File: src/rtl/feinv_seq.sv
// Field inverse a^(p-2) mod p, p = 2^255-19, by left-to-right square-and-multiply.
// All arithmetic is delegated to an external femul over a start/done handshake.
module feinv_seq (
  input  logic         clock,
  input  logic         reset,
  input  logic         start,
  input  logic [254:0] a,
  output logic         busy,
  output logic         done,
  output logic [254:0] out,
  output logic         mul_start,
  output logic [254:0] mul_a,
  output logic [254:0] mul_b,
  input  logic         mul_done,
  input  logic [254:0] mul_out
);

  typedef enum logic [2:0] {IDLE, SQ_ISSUE, SQ_WAIT, MU_ISSUE, MU_WAIT, FIN} state_t;

  state_t       state_q, state_d;
  logic [254:0] base_q, base_d;
  logic [254:0] acc_q, acc_d;
  logic [254:0] out_q, out_d;
  logic [7:0]   idx_q, idx_d;
  logic         busy_q, busy_d;
  logic         mdone_q;
  logic         mul_rise;
  logic         last_bit;
  state_t       step_state;
  logic [7:0]   step_idx;

  // Exponent p-2 = 2^255-21: ones from bit 5 up, low bits 0_1011.
  function automatic logic e_bit(input logic [7:0] i);
    if (i >= 8'd5) return 1'b1;
    case (i)
      8'd3, 8'd1, 8'd0: return 1'b1;
      default:          return 1'b0;
    endcase
  endfunction

  assign mul_rise   = mul_done & ~mdone_q;
  assign last_bit   = (idx_q == 8'd0);
  assign step_state = last_bit ? FIN : SQ_ISSUE;
  assign step_idx   = last_bit ? idx_q : idx_q - 8'd1;
  assign busy       = busy_q;

  always_ff @(posedge clock or posedge reset) begin
    if (reset) begin
      state_q <= IDLE;
      base_q  <= '0;
      acc_q   <= '0;
      out_q   <= '0;
      idx_q   <= 8'd253;
      busy_q  <= 1'b0;
      mdone_q <= 1'b0;
    end else begin
      state_q <= state_d;
      base_q  <= base_d;
      acc_q   <= acc_d;
      out_q   <= out_d;
      idx_q   <= idx_d;
      busy_q  <= busy_d;
      mdone_q <= mul_done;
    end
  end

  always_comb begin
    state_d   = state_q;
    base_d    = base_q;
    acc_d     = acc_q;
    out_d     = out_q;
    idx_d     = idx_q;
    busy_d    = busy_q;
    mul_start = 1'b0;
    mul_a     = '0;
    mul_b     = '0;
    done      = 1'b0;
    out       = out_q;
    case (state_q)
      IDLE: begin
        // Loading acc with a accounts for the top exponent bit.
        if (start) begin
          base_d  = a;
          acc_d   = a;
          idx_d   = 8'd253;
          busy_d  = 1'b1;
          state_d = SQ_ISSUE;
        end
      end
      SQ_ISSUE: begin
        mul_a     = acc_q;
        mul_b     = acc_q;
        mul_start = 1'b1;
        state_d   = SQ_WAIT;
      end
      SQ_WAIT: begin
        mul_a = acc_q;
        mul_b = acc_q;
        if (mul_rise) begin
          acc_d = mul_out;
          if (e_bit(idx_q)) begin
            state_d = MU_ISSUE;
          end else begin
            state_d = step_state;
            idx_d   = step_idx;
          end
        end
      end
      MU_ISSUE: begin
        mul_a     = acc_q;
        mul_b     = base_q;
        mul_start = 1'b1;
        state_d   = MU_WAIT;
      end
      MU_WAIT: begin
        mul_a = acc_q;
        mul_b = base_q;
        if (mul_rise) begin
          acc_d   = mul_out;
          state_d = step_state;
          idx_d   = step_idx;
        end
      end
      FIN: begin
        // Result is presented combinationally so it is valid with done.
        done    = 1'b1;
        out     = acc_q;
        out_d   = acc_q;
        busy_d  = 1'b0;
        state_d = IDLE;
      end
      default: state_d = IDLE;
    endcase
  end

endmodule

File: config.mk
export PLATFORM = ihp-sg13g2
export DESIGN_NAME = feinv_seq
export DESIGN_NICKNAME = d
export VERILOG_FILES = /design/src/rtl/feinv_seq.sv
export SDC_FILE = /design/constraint.sdc
export NUM_CORES = 2
export LEC_CHECK = 0
export BUFFER_PORTS_ARGS = -buffer_cell sg13g2_buf_1
export CAP_MARGIN = 25
export CORE_AREA = 18 18 418 421
export CTS_BUF_LIST = sg13g2_buf_8
export CTS_CLUSTER_DIAMETER = 150
export DETAILED_ROUTE_END_ITERATION = 16
export DIE_AREA = 0 0 436 439
export GPL_TIMING_DRIVEN = 0
export PLACE_DENSITY = 0.76
export SLEW_MARGIN = 20
export SYNTH_ARGS = -nofsm -noshare
export SYNTH_HDL_FRONTEND = slang
export SYNTH_SLANG_ARGS = --single-unit
File: constraint.sdc
create_clock -name clock -period 43 [get_ports clock]
set_input_delay 12.9 -clock clock [delete_from_list [all_inputs] [get_ports clock]]
set_output_delay 12.9 -clock clock [all_outputs]
set_load 0.03 [all_outputs]
==> flow_metrics.py <==
metrics = {
    "outcome": {
        "status": "finished with violations",
        "violations": "fanout limit",
    },
    "floorplanning": {
        "die_h_um": 439,
        "fp.dieArea_um2": 191000,
        "coreArea_um2": 160000,
        "io_pins": 1282,
        "die_x_um": 436,
        "rows": 106,
        "start_util_pct": 42.1,
        "nWellTaps": 0,
    },
    "global_route": {
        "grt_use_total_pct": 14.4,
        "grt_pass1_wl_mm": 300,
        "gr-total-overflow": 0,
        "grt_pass1_vias": 31612,
        "antenna_found_initial": 9,
        "grt_start_max_net_pins": 17,
    },
    "worst_setup_path": {
        "cp-end-kind": "output pin",
        "crit_type": "flop to output pin",
        "timing.rr.start": "state_q[1]$_DFFE_PP0P_",
        "reg2reg_to": "acc_q[15]$_DFFE_PP0P_",
        "ff2ff_path_depth": 11,
        "path_max_fanout": 8,
        "start_kind": "flop",
        "worstPathRequired_ns": 30.10,
        "worst_ep_arrival_time_ns": 2.77,
        "r2r_slack_ns": 40.58,
    },
    "finish": {
        "area_growth_pct": 21.9,
        "final_nets": 5099,
        "n_fill_cell": 8622,
        "final_layout_size_suffix_gt1_share_pct": 7.13,
    },
    "worst_hold_path": {
        "hold_start": "busy$_DFFE_PP0P_",
        "hold_depth": 2,
        "worst_hold_path_type": "flop to flop",
        "min_to": "busy$_DFFE_PP0P_",
    },
    "synth": {
        "synth_seq_area_share_pct": 56.6,
        "synth_comb_area_leader": "multiplexers",
        "synth-xor-area-share_pct": 0.0646,
        "synth_seq_cells": 778,
        "synth_mux_area_share_pct": 27.5,
        "synth_ff_type": "dfrbpq_1",
        "synth_area_um2": 67400,
        "avgSynthCellArea_um2": 23.6,
        "synth_nets": 3374,
        "synth_compound_area_share_pct": 4.41,
        "synthSimpleGateAreaFrac_pct": 4.17,
        "syn_inst": 2860,
        "yosysWarnings": 1,
        "ys_types": 32,
    },
    "sta": {
        "rsz0062_at_grt": "false",
        "setup_violations": 0,
        "worst_pin_slew_ns": 0.525,
        "period_needed_ns": 15.67,
        "slew_headroom_pct": 79.0,
        "clock_skew_ns": 0.0109,
        "report.final.slew_viol_count": 0,
        "setup_tns_ns": 0,
        "final_hold_viol_count": 0,
        "max_freq_mhz": 63.8,
        "drv_fanout": 1,
        "fin_crit_sh_pct": 36.4,
    },
    "placed_design": {
        "port_buffers": 1281,
        "place.gp.congestion": 0.643,
        "hpwl_mm": 188,
    },
    "drt": {
        "viasPerCell": 6.64,
        "drt_iter0_markers": 2291,
        "drtPass1Iterations": 5,
        "drc": 0,
        "drt_wl_total_mm": 223,
        "wire_per_inst_um": 48.4,
        "vias": 30563,
        "ant_nets": 0,
    },
    "clocking": {
        "cts_resized": 0,
        "path_clk_slew_ns": 0.04,
        "cts_setup_buffers": 0,
        "clock_path_buffers": 3,
        "ctsRootBufferMaster": "buf_8",
        "clkSinkCount": 778,
        "cts_tree": "done",
        "ctsHoldBuffers": 0,
        "clk_latency_ns": 0.41,
        "htree_levels": 4,
        "cts_buffers": 115,
    },
    "job": {
        "drv_cap": 0,
    },
}
## per-stage QoR
stage          worst slack, ns  hold WS, ns  cells  area [um2]  utilization [%]
6_report                 27.33        0.309   4603       82100             51.3
5_1_grt                  26.95        0.320   4600       82100             51.3
4_1_cts                  27.16        0.302   4600       82100             51.3
3_5_place_dp             27.64        0.293   4468       79000             49.4
3_3_place_gp             11.15        0.289   4141       76700             47.9
2_1_floorplan            16.86        0.300   2860       67400                -
## kinds of logic after synthesis
family,Yosys count
simple gates,304
compound gates,274
mux,1022
buf+inv,479
xor+xnor,3
flops,778
## area by class of cell
| type | count | area, um2 | share of cell area (%) |
|---|---|---|---|
| diodes | 3 | 16.3 | 0.0199 |
| plain buffers | 217 | 3460 | 4.21 |
| clock buffers | 129 | 3040 | 3.71 |
| clock inverters | 3 | 21.8 | 0.0265 |
| inverters | 262 | 1430 | 1.74 |
| multi-input cells | 1603 | 24400 | 29.7 |
| flip-flops and latches | 778 | 38100 | 46.4 |
| repair buffers | 1608 | 11700 | 14.2 |
## sequential cells by signal (all words and copies together) (netlist names)
signal   count
out_q      255
idx_q        8
busy         1
base_q     255
state_q      3
mdone_q      1
acc_q      255
## synthesized netlist by cell type, types with 7 or more instances
library cell,count,area (um2)
buf_16,26,1180
mux2_1,1022,18500
dfrbpq_1,778,38100
and2_1,255,2310
a22oi_1,258,2800
buf_1,26,189
nand2_1,8,58.1
buf_2,93,844
nor2b_1,7,63.5
buf_4,50,726
buf_8,22,519
inv_1,262,1430
## layer usage
| layer | part of all wire, % | global-route usage [%] | routed length [um] | vias to the layer above |
|---|---|---|---|---|
| Metal5 | 0.43 | 0.140 | 958 | - |
| Metal4 | 4.6 | 0.747 | 10200 | 65 |
| Metal3 | 48 | 25.0 | 107000 | 1170 |
| Metal2 | 47 | 32.5 | 104000 | 15246 |
| Metal1 | - | - | - | 14082 |
## cells in the final DEF, fill, tap and decap left out, types with 6 or more instances in the layout
cell,instances
a21o_1,6
a22oi_1,258
and2_1,255
buf_1,1634
buf_16,26
buf_2,93
buf_4,50
buf_8,151
dfrbpq_1,778
inv_1,264
mux2_1,1022
nand2_1,8
nand2b_1,6
nand3_1,6
nor2b_1,7
o21ai_1,6
## critical path, cell delays in order (launching register included)
cell and delay, ns:
dfrbpq_1 0.17, buf_2 0.09, buf_4 0.10, buf_1 0.15
nand2b_1 0.14, nor2_2 0.14, buf_2 0.28, buf_8 0.15
buf_1 0.27, buf_8 0.16, buf_1 0.27, mux2_1 0.24
buf_1 0.21
## how the worst max path moves through the flow
stage,startpoint,endpoint,slack [ns],cells past startpoint
2_1_floorplan,reset,acc_q[0]$_DFFE_PP0P_,16.86,1
3_3_place_gp,reset,out_q[46]$_DFF_PP0_,11.15,2
3_5_place_dp,state_q[0]$_DFFE_PP0P_,out[228],27.64,12
4_1_cts,state_q[0]$_DFFE_PP0P_,out[228],27.16,12
5_1_grt,state_q[0]$_DFFE_PP0P_,out[228],26.95,12
6_report,state_q[0]$_DFFE_PP0P_,out[229],27.33,12
Power is not shown: default switching activity piles up to over one toggle a cycle in this logic, so the estimate is an artifact.
